## src/rtl/all_pkgs.sv

```systemverilog
// rtl/all_pkgs.sv - shared types and constants for the multi-cycle RV32I controller
//
// Contents:
//   WIDTH          instruction / counter width (32)
//   OP_*           RV32I major opcodes handled by the controller
//   ctrl_state_t   controller FSM states
//   alu_op_t       ALU operation select driven on alu_op
//   imm_sel_t      immediate format select driven on imm_sel
package all_pkgs;

  localparam int WIDTH = 32;

  localparam logic [6:0] OP_R      = 7'b0110011;
  localparam logic [6:0] OP_IMM    = 7'b0010011;
  localparam logic [6:0] OP_LOAD   = 7'b0000011;
  localparam logic [6:0] OP_STORE  = 7'b0100011;
  localparam logic [6:0] OP_BRANCH = 7'b1100011;

  typedef enum logic [2:0] {
    ST_IDLE   = 3'd0,
    ST_FETCH  = 3'd1,
    ST_DECODE = 3'd2,
    ST_EXEC   = 3'd3,
    ST_MEM    = 3'd4,
    ST_WB     = 3'd5,
    ST_TRAP   = 3'd6
  } ctrl_state_t;

  typedef enum logic [1:0] {
    ALU_ADD   = 2'd0,
    ALU_FUNCT = 2'd1,
    ALU_CMP   = 2'd2
  } alu_op_t;

  typedef enum logic [1:0] {
    IMM_I = 2'd0,
    IMM_S = 2'd1,
    IMM_B = 2'd2
  } imm_sel_t;

endpackage

```

## src/rtl/instr_legal_chk.sv

```systemverilog
// rtl/instr_legal_chk.sv - combinational legality check of a decoded RV32I encoding
//
// Ports:
//   opcode  in  7  decoded opcode
//   funct3  in  3  decoded funct3
//   funct7  in  7  decoded funct7
//   legal   out 1  encoding is one the controller can sequence
module instr_legal_chk
  import all_pkgs::*;
(
  input  logic [6:0] opcode,
  input  logic [2:0] funct3,
  input  logic [6:0] funct7,
  output logic       legal
);

  always_comb begin
    legal = 1'b0;
    case (opcode)
      // Only ADD/SUB and SRL/SRA have a funct7=0100000 variant.
      OP_R: legal = (funct7 == 7'b0000000) ||
                    ((funct7 == 7'b0100000) && ((funct3 == 3'b000) || (funct3 == 3'b101)));
      // funct7 only matters for the shift-immediate forms.
      OP_IMM: begin
        case (funct3)
          3'b001:  legal = (funct7 == 7'b0000000);
          3'b101:  legal = (funct7 == 7'b0000000) || (funct7 == 7'b0100000);
          default: legal = 1'b1;
        endcase
      end
      OP_LOAD: legal = (funct3 == 3'b000) || (funct3 == 3'b001) || (funct3 == 3'b010) ||
                       (funct3 == 3'b100) || (funct3 == 3'b101);
      OP_STORE: legal = (funct3 == 3'b000) || (funct3 == 3'b001) || (funct3 == 3'b010);
      OP_BRANCH: legal = (funct3 != 3'b010) && (funct3 != 3'b011);
      default: legal = 1'b0;
    endcase
  end

endmodule

```

## src/rtl/multicycle_ctrl.sv

```systemverilog
// rtl/multicycle_ctrl.sv - multi-cycle FETCH/DECODE/EXEC/MEM/WB control FSM for RV32I
//
// Optional feature: define MULTICYCLE_CTRL_PERF_EN to build the instret counter;
// otherwise instret is tied to 0.
//
// Ports:
//   clk, rst_n                 clock (rising edge), asynchronous active-low reset
//   opcode/funct3/funct7/rd    fields of the instruction register
//   imem_ack                   fetch accepted, IR data valid this cycle
//   dmem_ack                   data access completed this cycle
//   branch_taken               ALU compare result (used in EXEC)
//   imem_req, ir_we            fetch request, IR load strobe
//   pc_we, pc_sel              PC update strobe, 0 = PC+4 / 1 = branch target
//   imm_sel, alu_src_imm       immediate format, ALU operand B = immediate
//   alu_op                     0 = ADD, 1 = FUNCT, 2 = CMP
//   dmem_req, dmem_we          data access request, store
//   rf_we, wb_sel              register write strobe, 0 = ALU / 1 = memory data
//   illegal, halted            illegal-encoding pulse in DECODE, TRAP indication
//   instret                    retired-instruction count
module multicycle_ctrl
  import all_pkgs::*;
(
  input  logic             clk,
  input  logic             rst_n,
  input  logic [6:0]       opcode,
  input  logic [2:0]       funct3,
  input  logic [6:0]       funct7,
  input  logic [4:0]       rd,
  input  logic             imem_ack,
  input  logic             dmem_ack,
  input  logic             branch_taken,
  output logic             imem_req,
  output logic             ir_we,
  output logic             pc_we,
  output logic             pc_sel,
  output logic [1:0]       imm_sel,
  output logic             alu_src_imm,
  output logic [1:0]       alu_op,
  output logic             dmem_req,
  output logic             dmem_we,
  output logic             rf_we,
  output logic             wb_sel,
  output logic             illegal,
  output logic             halted,
  output logic [WIDTH-1:0] instret
);

  ctrl_state_t state_q, state_d;
  logic        legal;

  instr_legal_chk u_legal (
    .opcode (opcode),
    .funct3 (funct3),
    .funct7 (funct7),
    .legal  (legal)
  );

  always_ff @(posedge clk or negedge rst_n) begin
    if (!rst_n) state_q <= ST_IDLE;
    else        state_q <= state_d;
  end

  // The IR fields are held stable from DECODE until the pc_we cycle, so EXEC,
  // MEM and WB re-derive the instruction class from opcode instead of storing it.
  always_comb begin
    state_d     = state_q;
    imem_req    = 1'b0;
    ir_we       = 1'b0;
    pc_we       = 1'b0;
    pc_sel      = 1'b0;
    imm_sel     = IMM_I;
    alu_src_imm = 1'b0;
    alu_op      = ALU_ADD;
    dmem_req    = 1'b0;
    dmem_we     = 1'b0;
    rf_we       = 1'b0;
    wb_sel      = 1'b0;
    illegal     = 1'b0;
    halted      = 1'b0;

    case (state_q)
      ST_IDLE: state_d = ST_FETCH;

      ST_FETCH: begin
        imem_req = 1'b1;
        if (imem_ack) begin
          ir_we   = 1'b1;
          state_d = ST_DECODE;
        end
      end

      ST_DECODE: begin
        if (legal) begin
          state_d = ST_EXEC;
        end else begin
          illegal = 1'b1;
          state_d = ST_TRAP;
        end
      end

      ST_EXEC: begin
        case (opcode)
          OP_R: begin
            alu_op  = ALU_FUNCT;
            state_d = ST_WB;
          end
          OP_IMM: begin
            alu_op      = ALU_FUNCT;
            alu_src_imm = 1'b1;
            imm_sel     = IMM_I;
            state_d     = ST_WB;
          end
          OP_LOAD: begin
            alu_op      = ALU_ADD;
            alu_src_imm = 1'b1;
            imm_sel     = IMM_I;
            state_d     = ST_MEM;
          end
          OP_STORE: begin
            alu_op      = ALU_ADD;
            alu_src_imm = 1'b1;
            imm_sel     = IMM_S;
            state_d     = ST_MEM;
          end
          OP_BRANCH: begin
            alu_op  = ALU_CMP;
            imm_sel = IMM_B;
            pc_we   = 1'b1;
            pc_sel  = branch_taken;
            state_d = ST_FETCH;
          end
          // Unreachable while the IR is held stable; fail safe rather than run on.
          default: state_d = ST_TRAP;
        endcase
      end

      ST_MEM: begin
        dmem_req = 1'b1;
        dmem_we  = (opcode == OP_STORE);
        if (dmem_ack) begin
          if (opcode == OP_STORE) begin
            pc_we   = 1'b1;
            state_d = ST_FETCH;
          end else begin
            state_d = ST_WB;
          end
        end
      end

      ST_WB: begin
        rf_we   = (rd != 5'd0);
        wb_sel  = (opcode == OP_LOAD);
        pc_we   = 1'b1;
        state_d = ST_FETCH;
      end

      ST_TRAP: halted = 1'b1;

      default: state_d = ST_IDLE;
    endcase
  end

`ifdef MULTICYCLE_CTRL_PERF_EN
  logic [WIDTH-1:0] instret_q, instret_d;

  // One pc_we pulse per retired instruction; natural wrap at all-ones.
  always_comb instret_d = instret_q + {{(WIDTH-1){1'b0}}, pc_we};

  always_ff @(posedge clk or negedge rst_n) begin
    if (!rst_n) instret_q <= '0;
    else        instret_q <= instret_d;
  end

  assign instret = instret_q;
`else
  assign instret = '0;
`endif

endmodule

```

## config.mk

```make
export PLATFORM = ihp-sg13g2
export DESIGN_NAME = multicycle_ctrl
export DESIGN_NICKNAME = d
export VERILOG_FILES = /design/src/rtl/all_pkgs.sv /design/src/rtl/instr_legal_chk.sv /design/src/rtl/multicycle_ctrl.sv
export SDC_FILE = /design/constraint.sdc
export NUM_CORES = 1
export LEC_CHECK = 0
export ABC_CLOCK_PERIOD_IN_PS = 1150
export BUFFER_PORTS_ARGS = -buffer_cell sg13g2_buf_2
export CAP_MARGIN = 20
export CORE_AREA = 18 18 81 84
export CTS_CLUSTER_DIAMETER = 100
export CTS_CLUSTER_SIZE = 8
export DETAILED_ROUTE_END_ITERATION = 6
export DIE_AREA = 0 0 99 102
export SETUP_SLACK_MARGIN = 0.5
export SLEW_MARGIN = 20
export SYNTH_ARGS = -nofsm -noshare
export SYNTH_HDL_FRONTEND = slang
export SYNTH_HIERARCHICAL = 1
export SYNTH_SLANG_ARGS = --single-unit
```

## constraint.sdc

```tcl
create_clock -name clk -period 1.15 [get_ports clk]
set_input_delay 0.1725 -clock clk [delete_from_list [all_inputs] [get_ports clk]]
set_output_delay 0.1725 -clock clk [all_outputs]
set_load 0.03 [all_outputs]
```

Yosys cells after proc, flatten, opt, wreduce, memory -nomap -nowiden:

Index checks and enable logic that the tools add are counted.
W data, S select, Z words.

* bits in registers: 3
* output and inout bits: 47

* bitwise logic cells: 1
* equality and inequality tests: 20
* muxes and demuxes: 30
* reductions and logical operators: 18

Operators with widths (count)
* $eq A7 B6 Y1 const B: 3
* $pmux W3 S6: 1
* $mux W1: 17
* $eq A3 B3 Y1 const B: 5
* $mux W3: 4
* $eq A3 B2 Y1 const B: 3
* $pmux W3 S3: 1
* $pmux W2 S2: 2
* $eq A7 B2 Y1 const B: 1
* $eq A7 B5 Y1 const B: 1
* $eq A7 B7 Y1 const B: 1
* $logic_not A7 Y1: 1
* $logic_or A1 B1 Y1: 7
* $eq A3 B1 Y1 const B: 2
* $logic_not A3 Y1: 2
* $ne A3 B2 Y1 const B: 2
* $reduce_or A2 Y1: 3
* $pmux W1 S5: 1
* $reduce_bool A5 Y1: 1
* $mux W2: 2
* $ne A2 B2 Y1 const B: 2
* $pmux W1 S3: 1
* $reduce_and A3 Y1: 1
* $reduce_or A3 Y1: 1
* 3 further kinds: 4

Longest topological paths before layout:

Gate-level depths: netlist of run 1.

* word-level depth: 8
* depth in mapped cells: 8
* gate-level depth less buffers: 8

Cells and area by module:

The synthesis of run 1 kept the hierarchy.

By module, submodules not included
* multicycle_ctrl: seq. area each 147.0 um^2, area an instance 898.1 um^2, cells an instance 91, times used 1
* instr_legal_chk: seq. area each 0.0 um^2, area an instance 181.4 um^2, cells an instance 20, times used 1

Worst setup path after synthesis of run 1:

No wires, ideal clock.

* path type: register -> output
* start: register state_q[0]
* end: output port pc_sel
* slack: 0.015 ns
* path buffers: 1
* arrival time: 0.963 ns
* required time: 0.978 ns
* stages on the path, launching flop included: 7
* cells stage by stage: dfrbpq_1 -> buf_8 -> nor2b_2 -> and2_2 -> nand4_1 -> inv_2 -> and2_1

* word-level cells in the longest chain between the ends: 2

Ends and longest elaborated chain
* start: declaration: RTL line multicycle_ctrl.sv:48 `ctrl_state_t state_q, state_d;`
* start signal: assignment: RTL line multicycle_ctrl.sv:60 `else state_q <= state_d;`
* $eq A3 B2 Y1: RTL line multicycle_ctrl.sv:81 `case (state_q)`
* $mux W1: RTL line multicycle_ctrl.sv:81
* end: declaration: RTL line multicycle_ctrl.sv:35 `output logic pc_sel,`

No other way between the ends.

Worst setup path after layout of run 1:

* start: input port funct7[6]
* end: register state_q[2]

* word-level cells in the longest chain between the ends: 6
* elaborated cells on any way between the ends: 9

Ends and longest elaborated chain
* start: declaration: RTL line multicycle_ctrl.sv:27 `input logic [6:0] funct7,`
* $eq A7 B6 Y1 or $logic_not A7 Y1 (tied branches)
* $logic_or A1 B1 Y1 or $logic_and A1 B1 Y1 (tied branches): RTL line instr_legal_chk.sv:27, instr_legal_chk.sv:22
* $pmux W1 S2 or $logic_or A1 B1 Y1 (tied branches): RTL line instr_legal_chk.sv:25, instr_legal_chk.sv:21
* $pmux W1 S5 *: RTL line instr_legal_chk.sv:19 `case (opcode)`
* named net legal: RTL line multicycle_ctrl.sv:49 `logic legal;`
* $mux W3 *: RTL line multicycle_ctrl.sv:93 `if (legal) begin`
* $pmux W3 S6 *: RTL line multicycle_ctrl.sv:81

Mark *: on every way through the listed nets, which the timed path passes. The rest lies on a longest branch.
A chain may end at the register's enable or synchronous reset.

==> metrics.md, run 1 <==
| Metric | Value |
|---|---|
| Top layer in use | Metal4 |
| Post-layout minimum cycle time | 1.211 ns |
| Fin nets | 227 |
| Metal4 Wirelength | 221 um |
| YS warnings | 4 |
| CTS tree | done |
| Crit path arrival time | 1.23 ns |
| Final instance area | 2402 um^2 |
| Largest net degree at the start of global routing | 9 |
| Seq cells post-synth | 3 |
| Row cnt | 17 |
| Synth top area share | 22.19% |
| Wire length on Metal2 | 2436 um |
| RSZ-0062 raised after global routing | yes |
| Port bufs | 41 |
| Detailed-route vias per instance | 4.724 |
| GRT Util Overall | 5.966% |
| Initial antenna violation count | 0 |
| Post-synth top cells | 33 x buf_1, 10 x nor2_1, 9 x o21ai_1, 8 x inv_1, 6 x a21oi_1 |
| Multi-input gate area | 705.8 um^2 |
| Post-route ant nets | 0 |
| Synth top area cells | buf_1 22%, dfrbpq_1 14%, o21ai_1 7.6% |
| Number of CTS-inserted buffers | 3 |
| Drt pass-1 iters | 4 |
| Reg area | 152.4 um^2 |
| Area delta synth->final | 122.5% |
| Sequential share of the synthesized area | 13.61% |
| FF-to-FF path depth | 9 |
| Crit Reg-Reg Startpoint | state_q[0]$_DFFE_PN0P_ |
| Gpl congestion | 0.6052 |
| Die X | 99 um |
| Worst-margin pin slew | 0.1825 ns |
| CP max FO | 2 |
| Mapped Area | 1080 um^2 |
| Final-report max-slew violation count | 0 |
| Count leader, synth | buf_1 |
| Max Fclk | 0.8256 GHz |
| Failing checks | negative setup slack |
| Antenna cells | 0 |
| Tapcell count | 0 |
| Initial core utilization | 26.92% |
| Final total power | 1.368 mW |
| Die area | 10100 um^2 |
| Final Hold Fails | 0 |
| Final setup TNS | -0.2222 ns |
| Fin crit share | 105.3% |
| Critical path launch point type | input pin |
| Critical path required time | 1.17 ns |
| Detailed placement HPWL | 3272 um |
| DR iter-0 viols | 102 |
| Vias | 940 |
| CTS Buffer Depth | 2 |
| WL/cell | 23.90 um |
| # setup viols final | 8 |
| Global-route wire length before repair | 6472 um |
| Die H | 102 um |
| Hold_buf cts | 0 |
| P_leak | 126.5 nW |
| Post-synth top area cell | buf_1 |
| Place WS | -0.08709 ns |
| Worst setup EP type | flop |
| Total grt overflow | 0 |
| Drc violations | 0 |
| Biggest regs | state_q x3 |
| Clock latency on the worst-skew pair | 0.14 ns |
| Maxcap violations | 0 |
| Num ports | 74 |
| Synthesized area per cell | 9.726 um^2 |
| Library cells used by synthesis | 27 |
| Dpl cell area | 1575 um^2 |
| Post-Route WL | 4756 um |
| Worst reg2reg path endpoint | state_q[0]$_DFFE_PN0P_ |
| Pwr Density | 569.6 nW/um^2 |
| Max transition margin | 92.72% |
| Syn Inst Count | 111 |
| Status | finished, violations left |
| VDD IR max | 2393 uV |
| Reg with most FFs | state_q |
| Max-fanout violation count | 0 |
| WS Path Type | input pin to flop |
| Fillers | 226 |
| Prevailing post-synth register cell | dfrbpq_1 |
| Setup ws final | -0.06129 ns |
| CTS root buffer | buf_2 |
| HP Class | input pin to asynchronous set/reset pin |
| Max reg flops | 3 |
| Core footprint | 4010 um^2 |
| H-tree levels | 1 |
| Clock sink count | 3 |
| WL Metal3 | 2098 um |
| Vias in the first global route | 931 |
| Reg2reg setup slack | 0.10 ns |
| Clock skew | 0.002354 ns |
| Share of layout cells above drive strength 1 | 43.22% |
| Reg clk slew, reported paths | 0.03 ns |
## what timing repair did
action / in CTS / in global routing
endpoints found under the hold margin: 0 / 0
gates resized for setup: 45 / 23
setup buffers: 16 / 14
pin swaps: 4 / 10
setup endpoints to repair: 18 / 18
## logic make-up (layout without fill, tap and decap cells)
family                 count (synthesis)  count (layout)  synth area share, %
other                                  1              32               0.6723
AND/OR/NAND/NOR                       46              46                40.51
flip-flops                             3               3                13.61
AO/OA/AOI/OAI                         18              18                16.13
buffers and inverters                 43             100                29.08
## routing by layer
metal / vias to the layer above / track usage, %
Metal1: 488 / -
Metal2: 414 / 14.67
Metal3: 38 / 9.476
Metal4: 0 / 0.2351
Metal5: - / 0
## per-stage QoR
stage | instances | hold WS (ns) | utilization [%]
floorplan | 142 | 0.2695 | -
global placement | 165 | 0.3564 | 39.28
detailed placement | 165 | 0.3572 | 39.28
CTS | 185 | 0.2167 | 51.58
global route | 199 | 0.2043 | 59.91
finish | 199 | 0.2127 | 59.91
## layout make-up
type / count / share of cell area [%]
Sequential cell: 3 / 6.344
Inverter: 9 / 2.643
Multi-Input combinational cell: 64 / 29.38
Timing Repair Buffer: 87 / 50.60
Tie cell: 32 / 9.668
Clock buffer: 3 / 1.133
Clock inverter: 1 / 0.2266
## cells in the final DEF (no fill, tap or decap), drive strengths merged
master	instances
nand3b	1
nand3	5
nand4	3
a21oi	6
nand2	5
inv	10
and4	1
nor4	3
a21o	1
or3	1
buf	90
o21ai	9
a221oi	1
or4	2
nor2b	4
and2	4
nor2	10
dfrbpq	3
a22oi	1
tielo	32
nand2b	3
nor3	4
## critical path: stages
cell      delay (ns)
buf_16          0.06
or4_1           0.20
or4_1           0.19
a221oi_1        0.14
nand2b_2        0.14
buf_1           0.08
buf_2           0.08
a21o_1          0.10
o21ai_1         0.06
## power by group
group | switching [mW] | internal, mW
clock network | 0.0365 | 0.0535
logic | 0.488 | 0.528
registers | 0.0409 | 0.221
## worst max-delay path by stage
stage	startpoint	cells past startpoint	slack (ns)	end
final	funct7[6]	9	-0.06	state_q[2]$_DFFE_PN0P_
after global routing	opcode[4]	10	-0.15	illegal
after CTS	funct7[6]	7	-0.05	illegal
after detailed placement	funct7[6]	7	-0.09	illegal
after global placement	funct7[6]	7	-0.08	illegal
after floorplan	state_q[0]$_DFFE_PN0P_	6	0.06	pc_sel
(Power assumes the default switching activity.)
==> inputs of run 2 (changes only) <==
PLACE_DENSITY_LB_ADDON = 0.12   (was default)
==> run 2 against run 1 <==
Against the previous run: the flow still finishes with violations (negative setup slack); final area increased by 1.9%; first-iteration DRC count decreased by 41%; maximum frequency increased by 0.62%; total power decreased by 4.3%; sequential share of layout area decreased by 0.12 points; cell count increased by 2.0%; non-clock buffer count increased by 4; hold slack improved by 0.011 ns; sequential power decreased by 3%; count of clock-buffer cells in the layout unchanged; clock skew decreased by 0.0015 ns; combinational power decreased by 5%; largest cell class unchanged; largest power group unchanged.
==> metrics.md, run 2 (same netlist as run 1, synthesis figures left out) <==
| Metric | Value |
|---|---|
| Tapcell count | 0 (unchanged) |
| Clock skew | 0.0008641 ns (-0.001490 ns) |
| VDD IR max | 2639 uV (+10%) |
| Hold_buf cts | 0 (unchanged) |
| WS Path Type | input pin to output port |
| Reg2reg setup slack | 0.25 ns (+0.15 ns) |
| Clock latency on the worst-skew pair | 0.13 ns (about the same) |
| Max transition margin | 93.13% (+0.41 points) |
| Max Fclk | 0.8307 GHz (+0.62%) |
| FF-to-FF path depth | 7 (-2) |
| Reg with most FFs | state_q |
| Antenna cells | 0 (unchanged) |
| Worst reg2reg path endpoint | state_q[1]$_DFFE_PN0P_ |
| Drt pass-1 iters | 4 (unchanged) |
| Finished Core Util | 61.04% (+1.1 points) |
| Core footprint | 4010 um^2 (unchanged) |
| Clock sink count | 3 (unchanged) |
| Post-route ant nets | 0 (unchanged) |
| Initial antenna violation count | 0 (unchanged) |
| Share of layout cells above drive strength 1 | 41.38% (-1.8 points) |
| Post-Route WL | 4386 um (-7.8%) |
| Final setup TNS | -0.1662 ns (+0.05596 ns) |
| Port bufs | 41 (unchanged) |
| Placed Instances | 167 (+1.2%) |
| Row cnt | 17 (unchanged) |
| Detailed-route vias per instance | 4.394 (-7.0%) |
| Fin nets | 231 (+1.8%) |
| Gpl congestion | 0.5716 (-5.6%) |
| Vias | 892 (-5.1%) |
| GRT Util Overall | 5.935% (-0.031 points) |
| Critical path required time | 0.98 ns (-0.19 ns) |
| Biggest regs | state_q x3 |
| Total grt overflow | 0 (unchanged) |
| Crit Reg-Reg Startpoint | state_q[0]$_DFFE_PN0P_ |
| Pwr Density | 535.0 nW/um^2 (-6.1%) |
| CTS root buffer | buf_2 |
| Final-report max-slew violation count | 0 (unchanged) |
| Maxcap violations | 0 (unchanged) |
| Area delta synth->final | 126.7% |
| Post-layout minimum cycle time | 1.204 ns (-0.007502 ns) |
| HP Class | input pin to asynchronous set/reset pin |
| Die area | 10100 um^2 (unchanged) |
| Largest net degree at the start of global routing | 9 (unchanged) |
| WL/cell | 21.61 um (-9.6%) |
| Hold WS | 0.2240 ns (+0.01129 ns) |
| Die H | 102 um (unchanged) |
| Reg clk slew, reported paths | 0.03 ns (about the same) |
| P_leak | 122.6 nW (-3.1%) |
| Global-route wire length before repair | 6544 um (+1.1%) |
| Critical path launch point type | input pin |
| Max reg flops | 3 (unchanged) |
| RSZ-0062 raised after global routing | yes |
| H-tree levels | 1 (unchanged) |
| Most common cell after layout, fill and taps aside | buf_2 |
| Max-fanout violation count | 0 (unchanged) |
| CTS tree | done |
| Number of CTS-inserted buffers | 3 (unchanged) |
| CTS Buffer Depth | 2 (unchanged) |
| Worst-margin pin slew | 0.1722 ns (-0.01031 ns) |
| Vias in the first global route | 926 (-0.54%) |
| Status | finished, violations left |
| Drc violations | 0 (unchanged) |
| CP max FO | 2 (unchanged) |
| Commonest cells after routing, fill and taps aside | 35 x buf_2, 34 x buf_1, 32 x tielo, 17 x buf_8, 9 x o21ai_1 |
| Final Hold Fails | 0 (unchanged) |
| Setup ws final | -0.05379 ns (+0.007502 ns) |
| Crit path arrival time | 1.03 ns (-0.20 ns) |
| Fin crit share | 104.7% (-0.65 points) |
| # setup viols final | 6 (-2) |
| Initial core utilization | 26.92% (unchanged) |
| Num ports | 74 (unchanged) |
| Failing checks | negative setup slack |
| Non-filler cells, final | 203 (+2.0%) |
| Die X | 99 um (unchanged) |
| DR iter-0 viols | 60 (-41%) |
| Worst setup EP type | output port |
| Final total power | 1.309 mW (-4.3%) |
| Detailed placement HPWL | 3232 um (-1.2%) |
## run 2: worst max-delay path by stage
stage / from / to / slack [ns]
2_1_floorplan: state_q[0]$_DFFE_PN0P_ / pc_sel / 0.06
3_3_place_gp: funct7[6] / illegal / -0.07
3_5_place_dp: funct7[6] / illegal / -0.09
4_1_cts: funct7[6] / illegal / -0.04
5_1_grt: state_q[0]$_DFFE_PN0P_ / pc_we / -0.14
6_report: funct7[6] / illegal / -0.05
## run 2: area by class of cell
| class | instances | area, um^2 |
|---|---|---|
| Timing Repair Buffer | 91 | 1270 |
| Sequential cell | 3 | 152.4 |
| Fill cell | 229 | 1562 |
| Clock buffer | 3 | 27.22 |
| Inverter | 9 | 67.13 |
| Multi-Input combinational cell | 64 | 693.1 |
| Clock inverter | 1 | 5.443 |
| Tie cell | 32 | 232.2 |
## run 2: metrics by stage
stage                     cell area (um^2)  worst slack, ns
after detailed placement              1589         -0.08592
after floorplan                       1348          0.05576
after CTS                             2391         -0.04324
final                                 2448         -0.05379
after global routing                  2448          -0.1352
after global placement                1589         -0.07061
## run 2: what timing repair did
action,CTS,global route
endpoints found under the setup margin,18,18
gates resized for setup,61,7
pin swaps,7,4
setup buffers,31,1
cloned,0,0
## run 2: critical path, cell delays in order
cell	delay, ns
buf_8	0.06
or4_1	0.19
or4_1	0.20
a221oi_1	0.15
nand2b_2	0.14
nor3_2	0.04
buf_8	0.08
## run 2: routing by layer
metal   vias up  routed length [um]  global-route usage, %
Metal5        -                   0                      0
Metal4        0                  69                      0
Metal3       17                1747                  8.027
Metal2      377                2570                  16.60
Metal1      498                   -                      -
## run 2: where the power goes
| group | switching, mW | internal (mW) |
|---|---|---|
| clock | 0.0327 | 0.0534 |
| combinational | 0.471 | 0.498 |
| sequential | 0.0338 | 0.220 |
| total | 0.538 | 0.772 |
==> inputs of run 3 (changes only) <==
RECOVER_POWER = 25   (was default)
==> run 3 against run 2 <==
Against the previous run: the run still ends with negative setup slack unresolved; sequential power is essentially flat; wire length fell by 0.14%; maximum frequency hardly changed; hold slack gained 0.033 ns; clock power about the same; highest routed layer unchanged; core utilization hardly changed; global-route usage did not move; cell count unchanged; combinational power barely moved; non-clock buffer count unchanged; critical path depth unchanged; count of clock-buffer cells in the layout unchanged; largest cell class unchanged.
==> metrics.md, run 3 (same netlist as run 1, synthesis figures left out) <==
| Metric | Value |
|---|---|
| Vias in the first global route | 926 (unchanged) |
| Post-route ant nets | 0 (unchanged) |
| Clock skew | 0.0008638 ns (-0.0000002780 ns) |
| Critical path required time | 0.98 ns (about the same) |
| Biggest regs | state_q x3 |
| # setup viols final | 4 (-2) |
| DR iter-0 viols | 60 (unchanged) |
| Max reg flops | 3 (unchanged) |
| Drt pass-1 iters | 4 (unchanged) |
| Maxcap violations | 0 (unchanged) |
| Final setup TNS | -0.1465 ns (+0.01966 ns) |
| Vias | 897 (+0.56%) |
| H-tree levels | 1 (unchanged) |
| Antenna cells | 0 (unchanged) |
| GRT Util Overall | 5.935% (unchanged) |
| Die area | 10100 um^2 (unchanged) |
| Global-route wire length before repair | 6544 um (unchanged) |
| Fin nets | 231 (unchanged) |
| Total grt overflow | 0 (unchanged) |
| Core footprint | 4010 um^2 (unchanged) |
| Reg clk slew, reported paths | 0.03 ns (about the same) |
| Detailed placement HPWL | 3232 um (unchanged) |
| Fillers | 228 (-0.44%) |
| Max transition margin | 93.13% (unchanged) |
| Share of layout cells above drive strength 1 | 40.89% (-0.49 points) |
| CP max FO | 2 (unchanged) |
| Hold_buf cts | 0 (unchanged) |
| Reg area | 152.4 um^2 (unchanged) |
| Final-report max-slew violation count | 0 (unchanged) |
| RSZ-0062 raised after global routing | yes |
| Area delta synth->final | 126.6% (about the same) |
| Largest net degree at the start of global routing | 9 (unchanged) |
| Most common cell after layout, fill and taps aside | buf_1 |
| Reg with most FFs | state_q |
| Drc violations | 0 (unchanged) |
| Row cnt | 17 (unchanged) |
| CTS tree | done |
| Worst reg2reg path endpoint | state_q[1]$_DFFE_PN0P_ |
| Dpl cell area | 1589 um^2 (unchanged) |
| Failing checks | negative setup slack |
| Initial antenna violation count | 0 (unchanged) |
| Die H | 102 um (unchanged) |
| Max Fclk | 0.8305 GHz (about the same) |
| Clock sink count | 3 (unchanged) |
| Num ports | 74 (unchanged) |
| Worst-margin pin slew | 0.1722 ns (unchanged) |
| Reg2reg setup slack | 0.25 ns (about the same) |
| Port bufs | 41 (unchanged) |
| Crit Reg-Reg Startpoint | state_q[0]$_DFFE_PN0P_ |
| Post-Route WL | 4380 um (-0.14%) |
| Status | finished, violations left |
| Tapcell count | 0 (unchanged) |
| Crit path arrival time | 1.03 ns (about the same) |
| Final Hold Fails | 0 (unchanged) |
| WL/cell | 21.58 um (-0.14%) |
| VDD IR max | 2644 uV (+0.20%) |
| CTS root buffer | buf_2 |
| Crit path launch | funct7[6] |
| Setup ws final | -0.05403 ns (-0.0002450 ns) |
| Detailed-route vias per instance | 4.419 (+0.56%) |
| P_leak | 123.0 nW (+0.26%) |
| HP Class | input pin to asynchronous set/reset pin |
| Pwr Density | 534.2 nW/um^2 (-0.15%) |
| Place WS | -0.08592 ns (unchanged) |
| Gpl congestion | 0.5716 (unchanged) |
| Die X | 99 um (unchanged) |
| Initial core utilization | 26.92% (unchanged) |
| Worst setup EP type | output port |
| Final instance area | 2446 um^2 (about the same) |
| Commonest cells after routing, fill and taps aside | 35 x buf_1, 34 x buf_2, 32 x tielo, 17 x buf_8, 9 x o21ai_1 |
| Max-fanout violation count | 0 (unchanged) |
| Clock latency on the worst-skew pair | 0.13 ns (about the same) |
| Finished Core Util | 61.00% (about the same) |
| Multi-input gate area | 693.1 um^2 (unchanged) |
| Number of CTS-inserted buffers | 3 (unchanged) |
| Critical path launch point type | input pin |
| FF-to-FF path depth | 7 (unchanged) |
| Fin crit share | 104.7% (about the same) |
| WS Path Type | input pin to output port |
| CTS Buffer Depth | 2 (unchanged) |
| Post-layout minimum cycle time | 1.204 ns (+0.0002450 ns) |
## run 3: layout make-up
| type | instances | area share [%] |
|---|---|---|
| Sequential cell | 3 | 6.231 |
| Clock buffer | 3 | 1.113 |
| Timing Repair Buffer | 91 | 51.85 |
| Inverter | 9 | 2.745 |
| Tie cell | 32 | 9.496 |
| Clock inverter | 1 | 0.2226 |
| Multi-Input combinational cell | 64 | 28.34 |
## run 3: power breakdown
group	total, mW	internal, mW	switching, mW
clock network	0.0862	0.0534	0.0328
logic	0.967	0.497	0.469
registers	0.254	0.220	0.0332
## run 3: through the flow
step | power, mW | cells | hold WS (ns)
2_1_floorplan | 0.6202 | 142 | 0.2695
3_3_place_gp | 0.7451 | 167 | 0.3607
3_5_place_dp | 0.7500 | 167 | 0.3569
4_1_cts | 1.241 | 202 | 0.2205
6_report | 1.306 | 203 | 0.2565
5_1_grt | 1.384 | 203 | 0.2487
## run 3: worst max-delay path by stage
stage | to | slack, ns | cells past startpoint
after floorplan | pc_sel | 0.06 | 6
after global routing | pc_we | -0.14 | 7
after global placement | illegal | -0.07 | 7
after detailed placement | illegal | -0.09 | 7
final | illegal | -0.05 | 7
after CTS | illegal | -0.04 | 7
## run 3: repair_timing
action / in CTS / in global routing
setup buffers: 31 / 1
endpoints found under the hold margin: 0 / 0
resized for setup: 61 / 7
endpoints found under the setup margin: 18 / 18
pin swaps: 7 / 4
## run 3: layer usage
metal	wire, um	up-vias	GRT usage, %
Metal1	-	498	-
Metal4	89	0	0
Metal3	1745	21	8.027
Metal2	2544	378	16.60
Metal5	0	-	0
## run 3: worst max-delay path: stages
cell and delay (ns):
buf_8 0.06, or4_1 0.19, or4_1 0.20, a221oi_1 0.15, nand2b_2 0.14, nor3_2 0.04, buf_8 0.08
